### config.mk
export PLATFORM = asap7
export DESIGN_NAME = int_rti_sequencer
export DESIGN_NICKNAME = d
export VERILOG_FILES = /design/src/rtl/int_rti_sequencer.sv
export SDC_FILE = /design/constraint.sdc
export NUM_CORES = 1
export LEC_CHECK = 0
export CORE_MARGIN = 0.5
export CORE_UTILIZATION = 56
export CORNER = WC
export CTS_CLUSTER_DIAMETER = 50
export DETAILED_ROUTE_END_ITERATION = 12
export DONT_BUFFER_PORTS = 1
export PLACE_DENSITY = 0.77
export SYNTH_ARGS = -nofsm -noshare
export SYNTH_HDL_FRONTEND = slang
export SYNTH_SLANG_ARGS = --single-unit
### constraint.sdc
# times in ps, capacitances in fF
create_clock -name clk_i -period 480 [get_ports clk_i]
set_input_delay 48 -clock clk_i [delete_from_list [all_inputs] [get_ports clk_i]]
set_output_delay 48 -clock clk_i [all_outputs]
set_load 2 [all_outputs]
### src/rtl/int_rti_sequencer.sv
// Interrupt entry / RTI return sequencer sitting beside EX.
// Entry pushes return PC and {Z,N,C} to the stack and vectors the PC; RTI pops and restores both.
module int_rti_sequencer #(
  parameter logic [31:0] VEC_ADDR  = 32'h0000_0020,
  parameter int unsigned DRAIN_CYC = 3,
  parameter int unsigned WDOG_CYC  = 15
) (
  input  logic        clk_i,
  input  logic        reset_i,
  input  logic        int_req_i,
  input  logic        int_en_i,
  input  logic        rti_ex_i,
  input  logic        do_jmp_i,
  input  logic [31:0] jmp_addr_i,
  input  logic [31:0] pc_next_i,
  input  logic [2:0]  flags_in_i,
  input  logic        mem_ready_i,
  input  logic [15:0] pop_data_i,
  output logic        stall_fetch_o,
  output logic        flush_front_o,
  output logic        mem_write_o,
  output logic        mem_read_o,
  output logic [15:0] mem_wdata_o,
  output logic [1:0]  sp_op_o,
  output logic        pc_load_o,
  output logic [31:0] pc_load_val_o,
  output logic        flags_load_o,
  output logic [2:0]  flags_val_o,
  output logic        clr_int_o,
  output logic        int_ack_o,
  output logic        busy_o,
  output logic        err_timeout_o
);

  localparam int unsigned PC_W    = 32;
  localparam int unsigned DATA_W  = 16;
  localparam int unsigned FLG_W   = 3;
  localparam int unsigned SP_W    = 2;
  localparam int unsigned CNT_MAX = (WDOG_CYC > DRAIN_CYC) ? WDOG_CYC : DRAIN_CYC;
  localparam int unsigned CNT_W   = $clog2(CNT_MAX + 1);

  localparam logic [SP_W-1:0] SP_HOLD = SP_W'(0);
  localparam logic [SP_W-1:0] SP_PUSH = SP_W'(1);
  localparam logic [SP_W-1:0] SP_POP  = SP_W'(2);

  typedef enum logic [3:0] {
    S_IDLE,
    S_DRAIN,
    S_PUSH_PCH,
    S_PUSH_PCL,
    S_PUSH_FLG,
    S_VECTOR,
    S_RTI_DRAIN,
    S_POP_FLG,
    S_POP_PCL,
    S_POP_PCH,
    S_RESUME
  } state_e;

  state_e             state_q, state_d;
  logic [CNT_W-1:0]   cyc_q, cyc_d, cyc_sat;
  logic               pend_q, pend_d;
  logic               int_req_q;
  logic [PC_W-1:0]    ret_pc_q, ret_pc_d;
  logic [FLG_W-1:0]   ret_flg_q, ret_flg_d;
  logic [PC_W-1:0]    pop_pc_q, pop_pc_d;
  logic [FLG_W-1:0]   pop_flg_q, pop_flg_d;
  logic               stay, in_mem, drain_done;

  logic               stall_q, stall_d;
  logic               flush_q, flush_d;
  logic               mem_write_q, mem_write_d;
  logic               mem_read_q, mem_read_d;
  logic [DATA_W-1:0]  mem_wdata_q, mem_wdata_d;
  logic [SP_W-1:0]    sp_op_q, sp_op_d;
  logic               pc_load_q, pc_load_d;
  logic [PC_W-1:0]    pc_load_val_q, pc_load_val_d;
  logic               flags_load_q, flags_load_d;
  logic [FLG_W-1:0]   flags_val_q, flags_val_d;
  logic               int_ack_q, int_ack_d;
  logic               busy_q, busy_d;
  logic               err_q, err_d;

  assign drain_done = (cyc_q == CNT_W'(DRAIN_CYC));
  assign cyc_sat    = (cyc_q == CNT_W'(CNT_MAX)) ? cyc_q : cyc_q + CNT_W'(1);

  // Next-state and capture of return / popped context
  always_comb begin
    state_d   = state_q;
    ret_pc_d  = ret_pc_q;
    ret_flg_d = ret_flg_q;
    pop_pc_d  = pop_pc_q;
    pop_flg_d = pop_flg_q;
    unique case (state_q)
      S_IDLE: begin
        if (rti_ex_i || (pend_q && int_en_i)) begin
          state_d   = rti_ex_i ? S_RTI_DRAIN : S_DRAIN;
          ret_pc_d  = do_jmp_i ? jmp_addr_i : pc_next_i;
          ret_flg_d = flags_in_i;
        end
      end
      S_DRAIN:     if (drain_done)  state_d = S_PUSH_PCH;
      S_PUSH_PCH:  if (mem_ready_i) state_d = S_PUSH_PCL;
      S_PUSH_PCL:  if (mem_ready_i) state_d = S_PUSH_FLG;
      S_PUSH_FLG:  if (mem_ready_i) state_d = S_VECTOR;
      S_VECTOR:    state_d = S_IDLE;
      S_RTI_DRAIN: if (drain_done)  state_d = S_POP_FLG;
      S_POP_FLG: begin
        if (mem_ready_i) begin
          state_d   = S_POP_PCL;
          pop_flg_d = pop_data_i[FLG_W-1:0];
        end
      end
      S_POP_PCL: begin
        if (mem_ready_i) begin
          state_d                 = S_POP_PCH;
          pop_pc_d[DATA_W-1:0]    = pop_data_i;
        end
      end
      S_POP_PCH: begin
        if (mem_ready_i) begin
          state_d                 = S_RESUME;
          pop_pc_d[PC_W-1:DATA_W] = pop_data_i;
        end
      end
      S_RESUME:    state_d = S_IDLE;
      default:     state_d = S_IDLE;
    endcase
  end

  // Cycle counter (drain length and handshake watchdog) and pending latch
  always_comb begin
    in_mem = 1'b0;
    unique case (state_q)
      S_PUSH_PCH, S_PUSH_PCL, S_PUSH_FLG,
      S_POP_FLG, S_POP_PCL, S_POP_PCH: in_mem = 1'b1;
      default:                         in_mem = 1'b0;
    endcase
    stay   = (state_d == state_q);
    cyc_d  = stay ? cyc_sat : '0;
    err_d  = in_mem && stay && (cyc_q == CNT_W'(WDOG_CYC - 1));
    // A new edge wins over the clear so an INT raised during entry is not lost
    pend_d = (int_req_i && !int_req_q) ||
             (pend_q && !(state_d == S_PUSH_PCH && state_q != S_PUSH_PCH));
  end

  // Output decode from the next state so every strobe leaves a flop
  always_comb begin
    busy_d        = (state_d != S_IDLE);
    flush_d       = (state_q == S_IDLE) && (state_d != S_IDLE);
    stall_d       = (state_q != S_IDLE) && (state_d != S_IDLE);
    mem_write_d   = 1'b0;
    mem_read_d    = 1'b0;
    mem_wdata_d   = '0;
    sp_op_d       = SP_HOLD;
    pc_load_d     = 1'b0;
    pc_load_val_d = '0;
    flags_load_d  = 1'b0;
    flags_val_d   = '0;
    int_ack_d     = 1'b0;
    unique case (state_d)
      S_PUSH_PCH: begin
        mem_write_d = 1'b1;
        sp_op_d     = SP_PUSH;
        mem_wdata_d = ret_pc_d[PC_W-1:DATA_W];
      end
      S_PUSH_PCL: begin
        mem_write_d = 1'b1;
        sp_op_d     = SP_PUSH;
        mem_wdata_d = ret_pc_d[DATA_W-1:0];
      end
      S_PUSH_FLG: begin
        mem_write_d = 1'b1;
        sp_op_d     = SP_PUSH;
        mem_wdata_d = {{(DATA_W-FLG_W){1'b0}}, ret_flg_d};
      end
      S_VECTOR: begin
        pc_load_d     = 1'b1;
        pc_load_val_d = VEC_ADDR;
        int_ack_d     = 1'b1;
      end
      S_POP_FLG, S_POP_PCL, S_POP_PCH: begin
        mem_read_d = 1'b1;
        sp_op_d    = SP_POP;
      end
      S_RESUME: begin
        pc_load_d     = 1'b1;
        pc_load_val_d = pop_pc_d;
        flags_load_d  = 1'b1;
        flags_val_d   = pop_flg_d;
      end
      default: ;
    endcase
  end

  always_ff @(posedge clk_i) begin
    if (!reset_i) begin
      state_q       <= S_IDLE;
      cyc_q         <= '0;
      pend_q        <= 1'b0;
      int_req_q     <= 1'b0;
      ret_pc_q      <= '0;
      ret_flg_q     <= '0;
      pop_pc_q      <= '0;
      pop_flg_q     <= '0;
      stall_q       <= 1'b0;
      flush_q       <= 1'b0;
      mem_write_q   <= 1'b0;
      mem_read_q    <= 1'b0;
      mem_wdata_q   <= '0;
      sp_op_q       <= SP_HOLD;
      pc_load_q     <= 1'b0;
      pc_load_val_q <= '0;
      flags_load_q  <= 1'b0;
      flags_val_q   <= '0;
      int_ack_q     <= 1'b0;
      busy_q        <= 1'b0;
      err_q         <= 1'b0;
    end else begin
      state_q       <= state_d;
      cyc_q         <= cyc_d;
      pend_q        <= pend_d;
      int_req_q     <= int_req_i;
      ret_pc_q      <= ret_pc_d;
      ret_flg_q     <= ret_flg_d;
      pop_pc_q      <= pop_pc_d;
      pop_flg_q     <= pop_flg_d;
      stall_q       <= stall_d;
      flush_q       <= flush_d;
      mem_write_q   <= mem_write_d;
      mem_read_q    <= mem_read_d;
      mem_wdata_q   <= mem_wdata_d;
      sp_op_q       <= sp_op_d;
      pc_load_q     <= pc_load_d;
      pc_load_val_q <= pc_load_val_d;
      flags_load_q  <= flags_load_d;
      flags_val_q   <= flags_val_d;
      int_ack_q     <= int_ack_d;
      busy_q        <= busy_d;
      err_q         <= err_d;
    end
  end

  assign stall_fetch_o = stall_q;
  assign flush_front_o = flush_q;
  assign mem_write_o   = mem_write_q;
  assign mem_read_o    = mem_read_q;
  assign mem_wdata_o   = mem_wdata_q;
  // Stack pointer only moves in the accepting cycle of a handshake
  assign sp_op_o       = mem_ready_i ? sp_op_q : SP_HOLD;
  assign pc_load_o     = pc_load_q;
  assign pc_load_val_o = pc_load_val_q;
  assign flags_load_o  = flags_load_q;
  assign flags_val_o   = flags_val_q;
  assign clr_int_o     = int_ack_q;
  assign int_ack_o     = int_ack_q;
  assign busy_o        = busy_q;
  assign err_timeout_o = err_q;

endmodule
* Yosys cells after proc, flatten, opt, wreduce, memory -nomap -nowiden
Index checks and enable logic that the tools add are counted.
** Word-level totals
- ROM bits :: 0
- Bits in latches :: 0
- Register bits :: 142
- Logic and storage cells :: 96
- Memory bits (writable) :: 0
- Memories :: 0
** Cells by class
- Reduce and logical (&&, ||, !) cells :: 21
- Equality and inequality tests :: 21
- Bitwise logic cells :: 0
- Shift-type cells :: 0
- Multipliers :: 0
- Magnitude comparators :: 0
- Add/sub/neg operators :: 1
- Div/mod/pow operators :: 0
- Mux-type cells :: 32
** Operators by type and width (number)
- 32-bit two-way mux :: 3
- 16-bit two-way mux :: 4
- 32-bit one-hot mux with 2 select lines :: 1
- 16-bit one-hot mux with 3 select lines :: 1
- 4-bit two-way mux :: 9
- 4-bit one-hot mux with 9 select lines :: 1
- 4-bit == test (second input constant) :: 7
- 4-bit by 3-bit == test with 1-bit output (second input constant) :: 6
- 4-bit by 2-bit == test with 1-bit output (second input constant) :: 5
- 3-bit two-way mux :: 5
- 1-bit logical AND :: 8
- 4-bit nonzero test :: 2
- 1-bit two-way mux :: 6
- 3-bit OR reduction :: 2
- 6-bit OR reduction :: 1
- 4-bit by 1-bit adder with 4-bit output (second input constant) :: 1
- 4-bit by 1-bit == test with 1-bit output (second input constant) :: 1
- 4-bit == test :: 1
- 4-bit zero test :: 1
- 4-bit by 2-bit != test with 1-bit output (second input constant) :: 1
- 2-bit one-hot mux with 2 select lines :: 1
- 2-bit AND reduction :: 2
- 1-bit zero test :: 2
- 1-bit logical OR :: 2
- other kinds (2) :: 2

* Depth between registers and ports, before layout
Gate-level depths: netlist of the first run.
- Word-level depth :: 9
- Gate-level depth with buffers :: 10

* Worst setup path before layout of the first run
Ideal clock, no wire load.
- Path type :: reg-to-reg
- From :: register state_q[0]
- To :: register mem_wdata_q[10], in the netlist mem_wdata_o[10]
- Period minus slack after synthesis :: 500.7 ps
- Path buffers :: 3
- Stages on the path, launching flop included :: 11
- Data arrival time :: 473.3 ps
- Slack :: -20.7 ps
- Cells stage by stage :: DFFHQNx1 BUFx6f NOR2x1 OA211x2 OA21x2 OR4x2 BUFx12f NOR2x2 OA21x2 BUFx12f AND2x4
** On the way
- Cells in the longest elaborated chain, start to end :: 4
- Elaborated cells between the ends (all ways) :: 24
- Those cells by class :: eq/ne: 11; mux: 12; reduce/logical: 1
** RTL lines
- start: declaration :: RTL line 60 : state_e state_q, state_d;
- start signal: assignment :: RTL line 220 : state_q <= state_d;
- 4-bit == test, or another cell as far along :: RTL line 94 : unique case (state_q)
- 4-bit one-hot mux with 9 select lines :: RTL line 94
- 4-bit by 3-bit == test with 1-bit output / 4-bit by 2-bit == test with 1-bit output (equally long branches) :: RTL line 161 : unique case (state_d)
- 16-bit one-hot mux with 3 select lines (*) :: RTL line 161
- end signal: assignment :: RTL line 232 : mem_wdata_q <= mem_wdata_d;
- end: declaration :: RTL line 74 : logic [DATA_W-1:0] mem_wdata_q, mem_wdata_d;
Mark *: on every way between the ends. The rest lies on a longest branch, timed or not.
A chain may end at the register's enable or synchronous reset.

* Worst setup path after layout of the first run
- From :: register state_q[0]
- To :: register err_q, in the netlist err_timeout_o
** On the way
- Cells in the longest elaborated chain, start to end :: 5
- Elaborated cells between the ends (all ways) :: 24
- Those cells by class :: eq/ne: 9; mux: 11; reduce/logical: 4
** RTL lines
- 4-bit == test, or another cell as far along :: RTL line 94, 134
- 4-bit one-hot mux with 9 select lines / 6-bit OR reduction (equally long branches) :: RTL line 94, 134
- 4-bit == test / 1-bit two-way mux (equally long branches) :: RTL line 139, 134
- 1-bit logical AND (*) (2 in a row) :: RTL line 141 : err_d = in_mem && stay && (cyc_q == CNT_W'(WDOG_CYC - 1));
- end signal: assignment :: RTL line 240 : err_q <= err_d;
- end: declaration :: RTL line 82 : logic err_q, err_d;
Marked as above.

==> results of run 1 <==
[critical path, delay by kind of cell, from the launching register on]
kind	cells	cell delay, ps
AND/OR/NAND/NOR	4	225
buffers and inverters	1	40
flip-flops	1	92
XOR/XNOR	1	27
AO/OA/AOI/OAI	2	85
[per-layer routing]
metal	vias up	wire, um
M1	2309	-
M2	2967	570
M3	375	748
M4	95	147
M5	0	63
M6	0	0
M7	-	0
[final timing paths]
check | cells past startpoint | endpoint | start
worst max-delay path | 8 | err_timeout_o$_SDFF_PN0_ | state_q[0]$_SDFF_PN0_
worst min-delay path | 1 | stall_fetch_o$_SDFF_PN0_ | reset_i
worst max register to register | 8 | err_timeout_o$_SDFF_PN0_ | state_q[0]$_SDFF_PN0_
worst min register to register | 2 | ret_pc_q[16]$_SDFF_PN0_ | ret_pc_q[16]$_SDFF_PN0_
[layout by cell type, fill, tap and decap left out]
cell type	n
INVx5	1
NAND2x1	58
AND4x1	4
BUFx10	20
OR2x2	1
AND4x2	2
AO21x2	1
BUFx24	2
AND5x1	1
INVx3	2
XNOR2x1	1
NOR2x1	6
OR3x1	1
BUFx3	10
AO32x1	4
BUFx6f	3
AO21x1	15
AOI211x1	6
BUFx4f	2
AOI21x1	32
AND2x4	9
OR4x1	3
OA211x2	56
BUFx2	199
BUFx4	1
AND3x1	15
INVx6	1
OR5x1	1
NOR2x2	3
DFFHQNx1	126
AND2x2	81
OAI21x1	2
OR4x2	1
AO22x1	15
INVx1	107
OA21x2	10
[kinds of logic (layout without fill, tap and decap cells)]
group                  count (synthesis)  count (layout)
AND/OR/NAND/NOR                      186             186
AO/OA/AOI/OAI                        141             141
flip-flops                           126             126
XOR/XNOR                               1               1
buffers and inverters                174             348
[through the flow]
| step | setup TNS, ps | total power, mW | instance area (um2) | setup WS (ps) |
|---|---|---|---|---|
| 3_3_place_gp | -125 | 0.475 | 81.4 | -21.3 |
| 4_1_cts | -66.4 | 0.785 | 98.2 | -10.9 |
| 3_5_place_dp | -306 | 0.477 | 81.4 | -31.3 |
| 6_report | -111 | 0.787 | 99.3 | -14.1 |
| 5_1_grt | -354 | 0.808 | 99.3 | -25.0 |
| 2_1_floorplan | -141 | 0.463 | 80.9 | -15.7 |
[synth_stat cells, types with 9 or more instances]
cell type | count | area (um2)
DFFHQNx1 | 126 | 36.7
INVx1 | 107 | 4.68
AND2x2 | 81 | 7.09
NAND2x1 | 58 | 5.07
BUFx2 | 57 | 4.16
OA211x2 | 56 | 6.53
AOI21x1 | 32 | 3.73
AO21x1 | 16 | 1.40
AND3x1 | 15 | 1.31
AO22x1 | 15 | 1.97
OA21x2 | 10 | 1.02
AND2x4 | 9 | 1.31
[flip-flops by register name (all words and copies together) (netlist names), 2 cells and up]
name / count
mem_wdata_o: 16
pop_pc_q: 16
ret_pc_q: 32
sp_op_q: 2
pc_load_val_o: 32
ret_flg_q: 3
flags_val_o: 3
state_q: 4
pop_flg_q: 3
cyc_q: 4
[report_power, final]
group | internal, mW | switching (mW) | total [mW]
Clock | 0.189 | 0.0979 | 0.287
Combinational | 0.106 | 0.0916 | 0.199
Sequential | 0.289 | 0.0126 | 0.302
Total | 0.584 | 0.202 | 0.787
[area by class of cell]
type                       instances  share of cell area [%]
clock buffer                      28                    5.55
clock inverter                     4                   0.367
timing repair buffer             209                    15.7
inverter                         107                    4.71
sequential                       126                    37.0
tap                               88                    2.58
multi-input combinational        328                    34.1
[repair_timing]
item                                    in CTS  in global routing
endpoints found under the hold margin      123                 51
pin swaps                                    1                  1
endpoints found under the setup margin      21                 55
hold buffers                               147                 10
setup buffers                                2                  4
resized for setup                            4                  2
==> qor.csv, run 1 <==
stage;metric;value;unit
synth;Yosys reg bits;126;
sta;worst-margin pin slew;126;ps
job;maxcap violations;0;
setup_path;register-to-register path setup slack;-14;ps
setup_path;CP cell instances;BUFx3, NOR2x2, OA211x2, OA21x2, OR4x2, XNOR2x1, AND4x2, AND4x1;
finish;layout net count;879;
synth;main combinational cell family by area after synthesis;simple AND/OR/NAND/NOR gates;
setup_path;type of the worst setup path;reg -> reg;
sta;Achievable Freq;2020;MHz
synth;XOR/XNOR Fraction of Synth Area;0.217;%
global_route;vias in the first global route;5620;
synth;Synth Flop Type;DFFHQNx1;
finish;filler cell count in the final layout;651;
setup_path;CP required;578;ps
finish;register area;36.7;um2
pwr;LEAKAGE;1400;nW
global_route;GRT busiest layer;M2;
pwr;Pwr Density;7930;nW/um2
sta;Final period util;103;%
finish;Multi-input gate area;33.8;um2
detailed_routing;Routed Antenna Nets;0;
synth;Avg Inst Size Synth;0.129;um2
finish;n_diodes;0;
placed_design;placed cells;695;
setup_path;max incr delay on CP;97;ps
global_route;M3 Use GR;23.2;%
synth;Simple-Gate Fraction of Synth Area;21.2;%
finish;Final Util;70.0;%
synth;area share of fa/ha/maj cells after synthesis;0;%
setup_path;Worst Path Arrival;592;ps
detailed_routing;drc violations;0;
global_route;M4 Use GR;3.35;%
global_route;gr ovfl total;0;
setup_path;crit end category;flip-flop;
clocking;clk slew on worst S/H paths;22;ps
synth;YS warnings;1;
clocking;CTS tree;built;
detailed_routing;WL/cell;1.72;um
sta;unrepaired setup endpoints after global routing;yes;
clocking;clock buffer depth;2;
sta;Fin. Hold Viols;40;
sta;Fin Hold WS;-47.7;ps
global_route;grt M2 use;25.1;%
floorplan;chip height;13.0;um
synth;Mapped Nets;718;
placed_design;Buffers on Ports;0;
setup_path;Startpoint Class;flip-flop;
clocking;htree depth;4;
synth;register area share after synthesis;45.5;%
floorplan;die width;13.0;um
sta;Max Slew Vio Count;0;
floorplan;Die ar.;169;um2
detailed_routing;Post-Route WL;1530;um
global_route;gr usage total;11.5;%
synth;cell count after synthesis;628;
floorplan;initial core utilization;57.0;%
finish;final cell count without fillers;890;
placed_design;GP Congestion;0.586;
detailed_routing;iteration-0 DRC count of the detailed router;128;
clocking;clock root buffer;BUFx4;
clocking;worst skew pair latency;122;ps
synth;compound-gate portion of the synthesized area;20.3;%
global_route;largest net degree at the start of global routing;70;
clocking;cts bufs inserted;17;
sta;Slew HR;60.7;%
min_path;Hold Path Class;in -> reg;
floorplan;Rows;44;
detailed_routing;Vias;5746;
detailed_routing;Via-to-Cell Ratio;6.46;
synth;Yosys cell types;30;
pwr;Max IR drop VDD;3.39;mV
sta;worst setup margin;-14.1;ps
clocking;CTS Sinks;126;
placed_design;placed wire-length estimate;951;um
synth;Post-Syn Area;80.8;um2
global_route;first-pass GRT wire length;2450;um
sta;Final min period;494;ps
floorplan;core area;142;um2
detailed_routing;drt pass-1 iters;4;
setup_path;CP max stage cell;OR4x2;
setup_path;CP max FO;6;
finish;share of layout cells above drive strength 1;50.5;%
sta;Setup Viol. Count Final;20;
synth;async set-reset flop share out of synthesis;0;%
floorplan;io pins;153;
finish;area grow syn2layout;22.9;%
sta;clock skew;7.23;ps
status;status;finished with violations;
status;failing checks;negative hold slack, negative setup slack;
(Power assumes the default switching activity.)
==> inputs of run 2 (changes only) <==
RECOVER_POWER = 100   (was not set)
==> qor.csv, run 2 (same netlist as run 1, synthesis figures left out) <==
stage;metric;value;unit;change
status;status;finished with violations;;unchanged
status;failing checks;negative hold slack, negative setup slack;;unchanged
finish;Multi-input gate area;33.8;um2;about the same
finish;n_diodes;0;;unchanged
clocking;CTS tree;built;;unchanged
floorplan;chip height;13.0;um;unchanged
sta;worst setup margin;-14.1;ps;about the same
clocking;CTS Sinks;126;;unchanged
pwr;Int Pwr;0.583;mW;was 0.584 mW
placed_design;Post-DP Area;81.4;um2;unchanged
sta;clock skew;7.55;ps;was 7.23 ps
sta;Max Slew Vio Count;0;;unchanged
floorplan;core area;142;um2;unchanged
detailed_routing;drc violations;0;;unchanged
detailed_routing;Vias;5748;;was 5746
setup_path;buffers plus inverters on the worst setup path;1;;unchanged
sta;unrepaired setup endpoints after global routing;yes;;unchanged
setup_path;CP max stage cell;OR4x2;;unchanged
detailed_routing;drt pass-1 iters;4;;unchanged
clocking;clk slew on worst S/H paths;22;ps;about the same
setup_path;Startpoint Class;flip-flop;;unchanged
placed_design;placed cells;695;;unchanged
finish;final cell count without fillers;890;;unchanged
clocking;cts bufs inserted;17;;unchanged
finish;filler cell count in the final layout;650;;was 651
job;maxcap violations;0;;unchanged
placed_design;GP Congestion;0.586;;unchanged
detailed_routing;WL/cell;1.72;um;about the same
setup_path;max incr delay on CP;97;ps;about the same
sta;Setup Viol. Count Final;20;;unchanged
floorplan;die width;13.0;um;unchanged
sta;worst-margin pin slew;126;ps;about the same
placed_design;Buffers on Ports;0;;unchanged
setup_path;crit end category;flip-flop;;unchanged
sta;Final period util;103;%;about the same
pwr;proportion of power drawn by the clock network;36.4;%;about the same
setup_path;CP cell instances;BUFx3, NOR2x2, OA211x2, OA21x2, OR4x2, XNOR2x1, AND4x2, AND4x1;;unchanged
pwr;Total Power;0.787;mW;about the same
setup_path;CP max FO;6;;unchanged
clocking;htree depth;4;;unchanged
global_route;largest net degree at the start of global routing;70;;unchanged
clocking;worst skew pair latency;123;ps;was 122 ps
global_route;vias in the first global route;5620;;unchanged
global_route;gr usage total;11.5;%;unchanged
pwr;Pwr Density;7930;nW/um2;about the same
sta;Fin Hold WS;-47.8;ps;was -47.7 ps
sta;Final min period;494;ps;about the same
pwr;Logic pwr share;25.2;%;was 25.3%
global_route;gr ovfl total;0;;unchanged
sta;Achievable Freq;2020;MHz;about the same
finish;layout net count;879;;unchanged
detailed_routing;Routed Antenna Nets;0;;unchanged
pwr;sequential power share;38.3;%;about the same
finish;share of layout cells above drive strength 1;50.4;%;was 50.5%
placed_design;worst slack, placed;-31.3;ps;unchanged
detailed_routing;DR WL M3;747;um;was 748 um
setup_path;CP required;578;ps;about the same
detailed_routing;Post-Route WL;1530;um;about the same
floorplan;initial core utilization;57.0;%;unchanged
pwr;LEAKAGE;1390;nW;was 1400 nW
floorplan;Die ar.;169;um2;unchanged
clocking;clock root buffer;BUFx4;;unchanged
setup_path;critical path's top delay family;simple AND/OR/NAND/NOR gates;;unchanged
detailed_routing;Via-to-Cell Ratio;6.46;;about the same
floorplan;io pins;153;;unchanged
finish;most frequent cells in the layout;BUFx2 (200), DFFHQNx1 (126), INVx1 (107), AND2x2 (81), NAND2x1 (58);;was BUFx2 (199), DFFHQNx1 (126), INVx1 (107), AND2x2 (81), NAND2x1 (58)
finish;Post-Layout Inst Area;99.2;um2;was 99.3 um2
placed_design;placed wire-length estimate;951;um;unchanged
detailed_routing;iteration-0 DRC count of the detailed router;122;;was 128
detailed_routing;DR WL M4;147;um;unchanged
setup_path;type of the worst setup path;reg -> reg;;unchanged
finish;most common cell after layout, fill and taps aside;BUFx2;;unchanged
global_route;first-pass GRT wire length;2450;um;unchanged
detailed_routing;WL M2;570;um;unchanged
clocking;clock buffer depth;2;;unchanged
sta;Slew HR;60.7;%;about the same
finish;register area;36.7;um2;unchanged
min_path;Hold Path Class;in -> reg;;unchanged
sta;Fin. Hold Viols;40;;unchanged
pwr;switching share of power;25.7;%;about the same
pwr;Max IR drop VDD;3.39;mV;unchanged
finish;area grow syn2layout;22.8;%;was 22.9%
pwr;Net Switching;0.202;mW;about the same
setup_path;Worst Path Arrival;592;ps;about the same
floorplan;Rows;44;;unchanged
run 2: what timing repair did:
item / CTS / global route
endpoints found under the setup margin: 21 / 55
gates resized for setup: 4 / 2
endpoints found under the hold margin: 123 / 51
setup buffers: 2 / 4
pin swaps: 1 / 1
hold buffers: 147 / 10
run 2: through the flow:
stage	TNS [ps]	util [%]
floorplan	-141	-
global placement	-125	57.4
global route	-398	70.0
detailed placement	-306	57.4
finish	-114	70.0
CTS	-66.4	69.3
run 2: layout make-up:
cell class                      count  area share [%]
Sequential cell                   126            37.0
Multi-Input combinational cell    328            34.1
Timing Repair Buffer              209            15.7
Clock buffer                       28            5.55
Inverter                          107            4.72
Tap cell                           88            2.59
Clock inverter                      4           0.367
run 2: metal layers:
layer	global-route usage (%)	vias to the layer above	part of all wire, %
M6	0	0	0
M2	25.1	2962	37
M5	4.43	0	4.1
M7	0	-	0
M4	3.35	95	9.6
M3	23.2	382	49
M1	-	2309	-
run 2: worst register-to-register path, delay by kind of cell (launching register included):
family / cells / stage delay [ps]
and+or+nand+nor: 4 / 226
xor gates and xnor gates: 1 / 27
AOI/OAI and AO/OA: 2 / 85
buffers and inverters: 1 / 40
DFF: 1 / 92
run 2: worst paths after layout:
path,start,end,slack (ps),depth (start not counted)
hold / removal,reset_i,stall_fetch_o$_SDFF_PN0_,-48,1
hold reg to reg,ret_pc_q[16]$_SDFF_PN0_,ret_pc_q[16]$_SDFF_PN0_,118,2
setup reg to reg,state_q[0]$_SDFF_PN0_,err_timeout_o$_SDFF_PN0_,-14,8
setup / recovery,state_q[0]$_SDFF_PN0_,err_timeout_o$_SDFF_PN0_,-14,8
run 2: power groups by stage:
stage	registers (mW)	clock network (mW)	logic [mW]
2_1_floorplan	0.308	0	0.155
3_3_place_gp	0.310	0	0.165
3_5_place_dp	0.310	0	0.167
4_1_cts	0.302	0.289	0.195
5_1_grt	0.303	0.297	0.208
6_report	0.302	0.287	0.199
==> inputs of run 3 (changes only) <==
CAP_MARGIN = 20   (was not set)
CELL_PAD_IN_SITES_DETAIL_PLACEMENT = 1   (was not set)
CELL_PAD_IN_SITES_GLOBAL_PLACEMENT = 1   (was not set)
CORE_UTILIZATION = 44   (was 56)
PLACE_DENSITY = not set   (was 0.77)
PLACE_DENSITY_LB_ADDON = 0.1   (was not set)
==> qor.csv, run 3 (same netlist as run 1, synthesis figures left out) <==
stage;metric;value;unit;change
finish;Multi-input gate area;33.9;um2;was 33.8 um2
min_path;Hold Path Depth;1;;unchanged
placed_design;placed wire-length estimate;1040;um;was 951 um
job;maxcap violations;0;;unchanged
placed_design;GP Congestion;0.536;;was 0.586
sta;Max Slew Vio Count;0;;unchanged
placed_design;worst slack, placed;-33.5;ps;was -31.3 ps
clocking;clock buffer depth;2;;unchanged
clocking;CTS tree;built;;unchanged
setup_path;reg-to-reg startpoint;state_q[0]$_SDFF_PN0_;;unchanged
sta;Final min period;499;ps;was 494 ps
detailed_routing;DR WL M4;103;um;was 147 um
floorplan;chip height;14.6;um;was 13.0 um
sta;Fin. Hold Viols;44;;was 40
sta;Final period util;104;%;was 103%
min_path;Hold Path End;stall_fetch_o$_SDFF_PN0_;;unchanged
finish;area grow syn2layout;25.2;%;was 22.8%
setup_path;R2R depth;7;;was 8
pwr;Max IR drop VDD;2.41;mV;was 3.39 mV
setup_path;CP required;578;ps;about the same
global_route;largest net degree at the start of global routing;70;;unchanged
clocking;htree depth;4;;unchanged
finish;share of layout cells above drive strength 1;49.8;%;was 50.4%
floorplan;Rows;50;;was 44
sta;worst setup margin;-19.1;ps;was -14.1 ps
setup_path;type of the worst setup path;reg -> reg;;unchanged
pwr;Logic pwr share;22.7;%;was 25.2%
global_route;vias in the first global route;5662;;was 5620
detailed_routing;Via-to-Cell Ratio;6.24;;was 6.46
setup_path;CP cell instances;AND2x2, AND5x1, AO21x1, OR4x2, XNOR2x1, AND4x2, AND4x1;;was BUFx3, NOR2x2, OA211x2, OA21x2, OR4x2, XNOR2x1, AND4x2, AND4x1
detailed_routing;WL M2;673;um;was 570 um
detailed_routing;drt pass-1 iters;2;;was 4
pwr;Net Switching;0.210;mW;was 0.202 mW
sta;Achievable Freq;2000;MHz;was 2020 MHz
clocking;clock root buffer;BUFx4;;unchanged
finish;final cell count without fillers;891;;was 890
floorplan;initial core utilization;44.3;%;was 57.0%
setup_path;register-to-register path setup slack;-19;ps;was -14 ps
global_route;first-pass GRT wire length;2640;um;was 2450 um
detailed_routing;WL/cell;1.87;um;was 1.72 um
sta;unrepaired setup endpoints after global routing;yes;;unchanged
detailed_routing;drc violations;0;;unchanged
setup_path;buffers plus inverters on the worst setup path;0;;was 1
floorplan;core area;182;um2;was 142 um2
clocking;clk slew on worst S/H paths;22;ps;about the same
detailed_routing;iteration-0 DRC count of the detailed router;87;;was 122
min_path;Hold Path Class;in -> reg;;unchanged
finish;most frequent cells in the layout;BUFx2 (188), DFFHQNx1 (126), INVx1 (107), AND2x2 (80), NAND2x1 (58);;was BUFx2 (200), DFFHQNx1 (126), INVx1 (107), AND2x2 (81), NAND2x1 (58)
floorplan;die width;14.6;um;was 13.0 um
sta;Fin Hold WS;-62.3;ps;was -47.8 ps
floorplan;io pins;153;;unchanged
min_path;Worst Hold Launch;reset_i;;unchanged
pwr;LEAKAGE;1440;nW;was 1390 nW
sta;TNS Setup;-272;ps;was -114 ps
pwr;Pwr Density;8720;nW/um2;was 7930 nW/um2
clocking;cts bufs inserted;17;;unchanged
status;failing checks;negative hold slack, negative setup slack;;unchanged
sta;clock skew;8.35;ps;was 7.55 ps
detailed_routing;Vias;5559;;was 5748
finish;most common cell after layout, fill and taps aside;BUFx2;;unchanged
setup_path;CP max stage cell;DFFHQNx1;;was OR4x2
setup_path;CP max FO;6;;unchanged
finish;register area;36.7;um2;unchanged
setup_path;Critical R2R Capture;err_timeout_o$_SDFF_PN0_;;unchanged
detailed_routing;Routed Antenna Nets;0;;unchanged
floorplan;Die ar.;212;um2;was 169 um2
pwr;sequential power share;34.2;%;was 38.3%
setup_path;Startpoint Class;flip-flop;;unchanged
placed_design;placed cells;695;;unchanged
clocking;worst skew pair latency;122;ps;was 123 ps
finish;layout net count;869;;was 879
setup_path;critical path's top delay family;simple AND/OR/NAND/NOR gates;;unchanged
sta;Setup Viol. Count Final;20;;unchanged
setup_path;crit end category;flip-flop;;unchanged
pwr;proportion of power drawn by the clock network;43.1;%;was 36.4%
detailed_routing;Post-Route WL;1660;um;was 1530 um
global_route;gr usage total;9.77;%;was 11.5%
detailed_routing;DR WL M3;831;um;was 747 um
finish;filler cell count in the final layout;1298;;was 650
clocking;CTS Sinks;126;;unchanged
global_route;gr ovfl total;0;;unchanged
pwr;switching share of power;23.8;%;was 25.7%
setup_path;max incr delay on CP;108;ps;was 97 ps
setup_path;Worst Path Arrival;597;ps;was 592 ps
sta;worst-margin pin slew;175;ps;was 126 ps
status;status;finished with violations;;unchanged
sta;Slew HR;45.2;%;was 60.7%
placed_design;Buffers on Ports;0;;unchanged
finish;n_diodes;0;;unchanged
pwr;Int Pwr;0.670;mW;was 0.583 mW
==> run 3: cell count changes in the layout (fill, tap and decap cells not counted), moves of 2 or more <==
cell | before | now
BUFx2 | 200 | 188
INVx3 | 2 | 0
BUFx3 | 9 | 4
BUFx24 | 2 | 8
==> run 3: through the flow <==
step | utilization (%) | power [mW] | hold slack, ps | cell area [um2]
2_1_floorplan | - | 0.463 | 58.7 | 80.9
6_report | 55.5 | 0.882 | -62.3 | 101
3_5_place_dp | 44.3 | 0.471 | 59.3 | 80.8
3_3_place_gp | 44.3 | 0.469 | 59.1 | 80.8
4_1_cts | 54.4 | 0.870 | -70.9 | 99.2
5_1_grt | 55.5 | 0.906 | -71.4 | 101
==> run 3: worst max-delay path by stage <==
| stage | startpoint | to | depth (start not counted) |
|---|---|---|---|
| 2_1_floorplan | cyc_q[0]$_SDFFE_PN0N_ | mem_wdata_o[10]$_SDFF_PN0_ | 9 |
| 3_3_place_gp | state_q[0]$_SDFF_PN0_ | mem_wdata_o[2]$_SDFF_PN0_ | 8 |
| 3_5_place_dp | state_q[0]$_SDFF_PN0_ | mem_wdata_o[1]$_SDFF_PN0_ | 8 |
| 4_1_cts | state_q[0]$_SDFF_PN0_ | err_timeout_o$_SDFF_PN0_ | 7 |
| 5_1_grt | state_q[0]$_SDFF_PN0_ | mem_wdata_o[1]$_SDFF_PN0_ | 8 |
| 6_report | state_q[0]$_SDFF_PN0_ | err_timeout_o$_SDFF_PN0_ | 7 |
==> run 3: layout make-up <==
class | count | area share, %
sequential | 126 | 36.3
multi-input combinational | 328 | 33.5
timing repair buffer | 199 | 14.9
clock buffer | 29 | 7.60
inverter | 107 | 4.63
tap | 100 | 2.88
clock inverter | 2 | 0.231
==> run 3: metal layers <==
metal	global-route usage, %	vias to the layer above	part of all wire [%]
M7	0	-	0
M5	3.21	0	3.3
M6	0	0	0
M4	3.10	81	6.2
M1	-	2289	-
M2	21.2	2930	40
M3	20.0	259	50
==> run 3: what timing repair did <==
action	4_1_cts	5_1_grt
setup buffers	4	6
pin swaps	5	7
hold buffers	136	18
endpoints found under the hold margin	121	44
endpoints found under the setup margin	24	38
gates cloned	0	1
resized for setup	4	3
==> run 3: power by group through the flow <==
stage | sequential, mW | combinational [mW] | clock (mW)
after floorplan | 0.308 | 0.155 | 0
after CTS | 0.302 | 0.186 | 0.383
after global routing | 0.303 | 0.212 | 0.391
after detailed placement | 0.310 | 0.161 | 0
final | 0.302 | 0.200 | 0.380
after global placement | 0.310 | 0.160 | 0
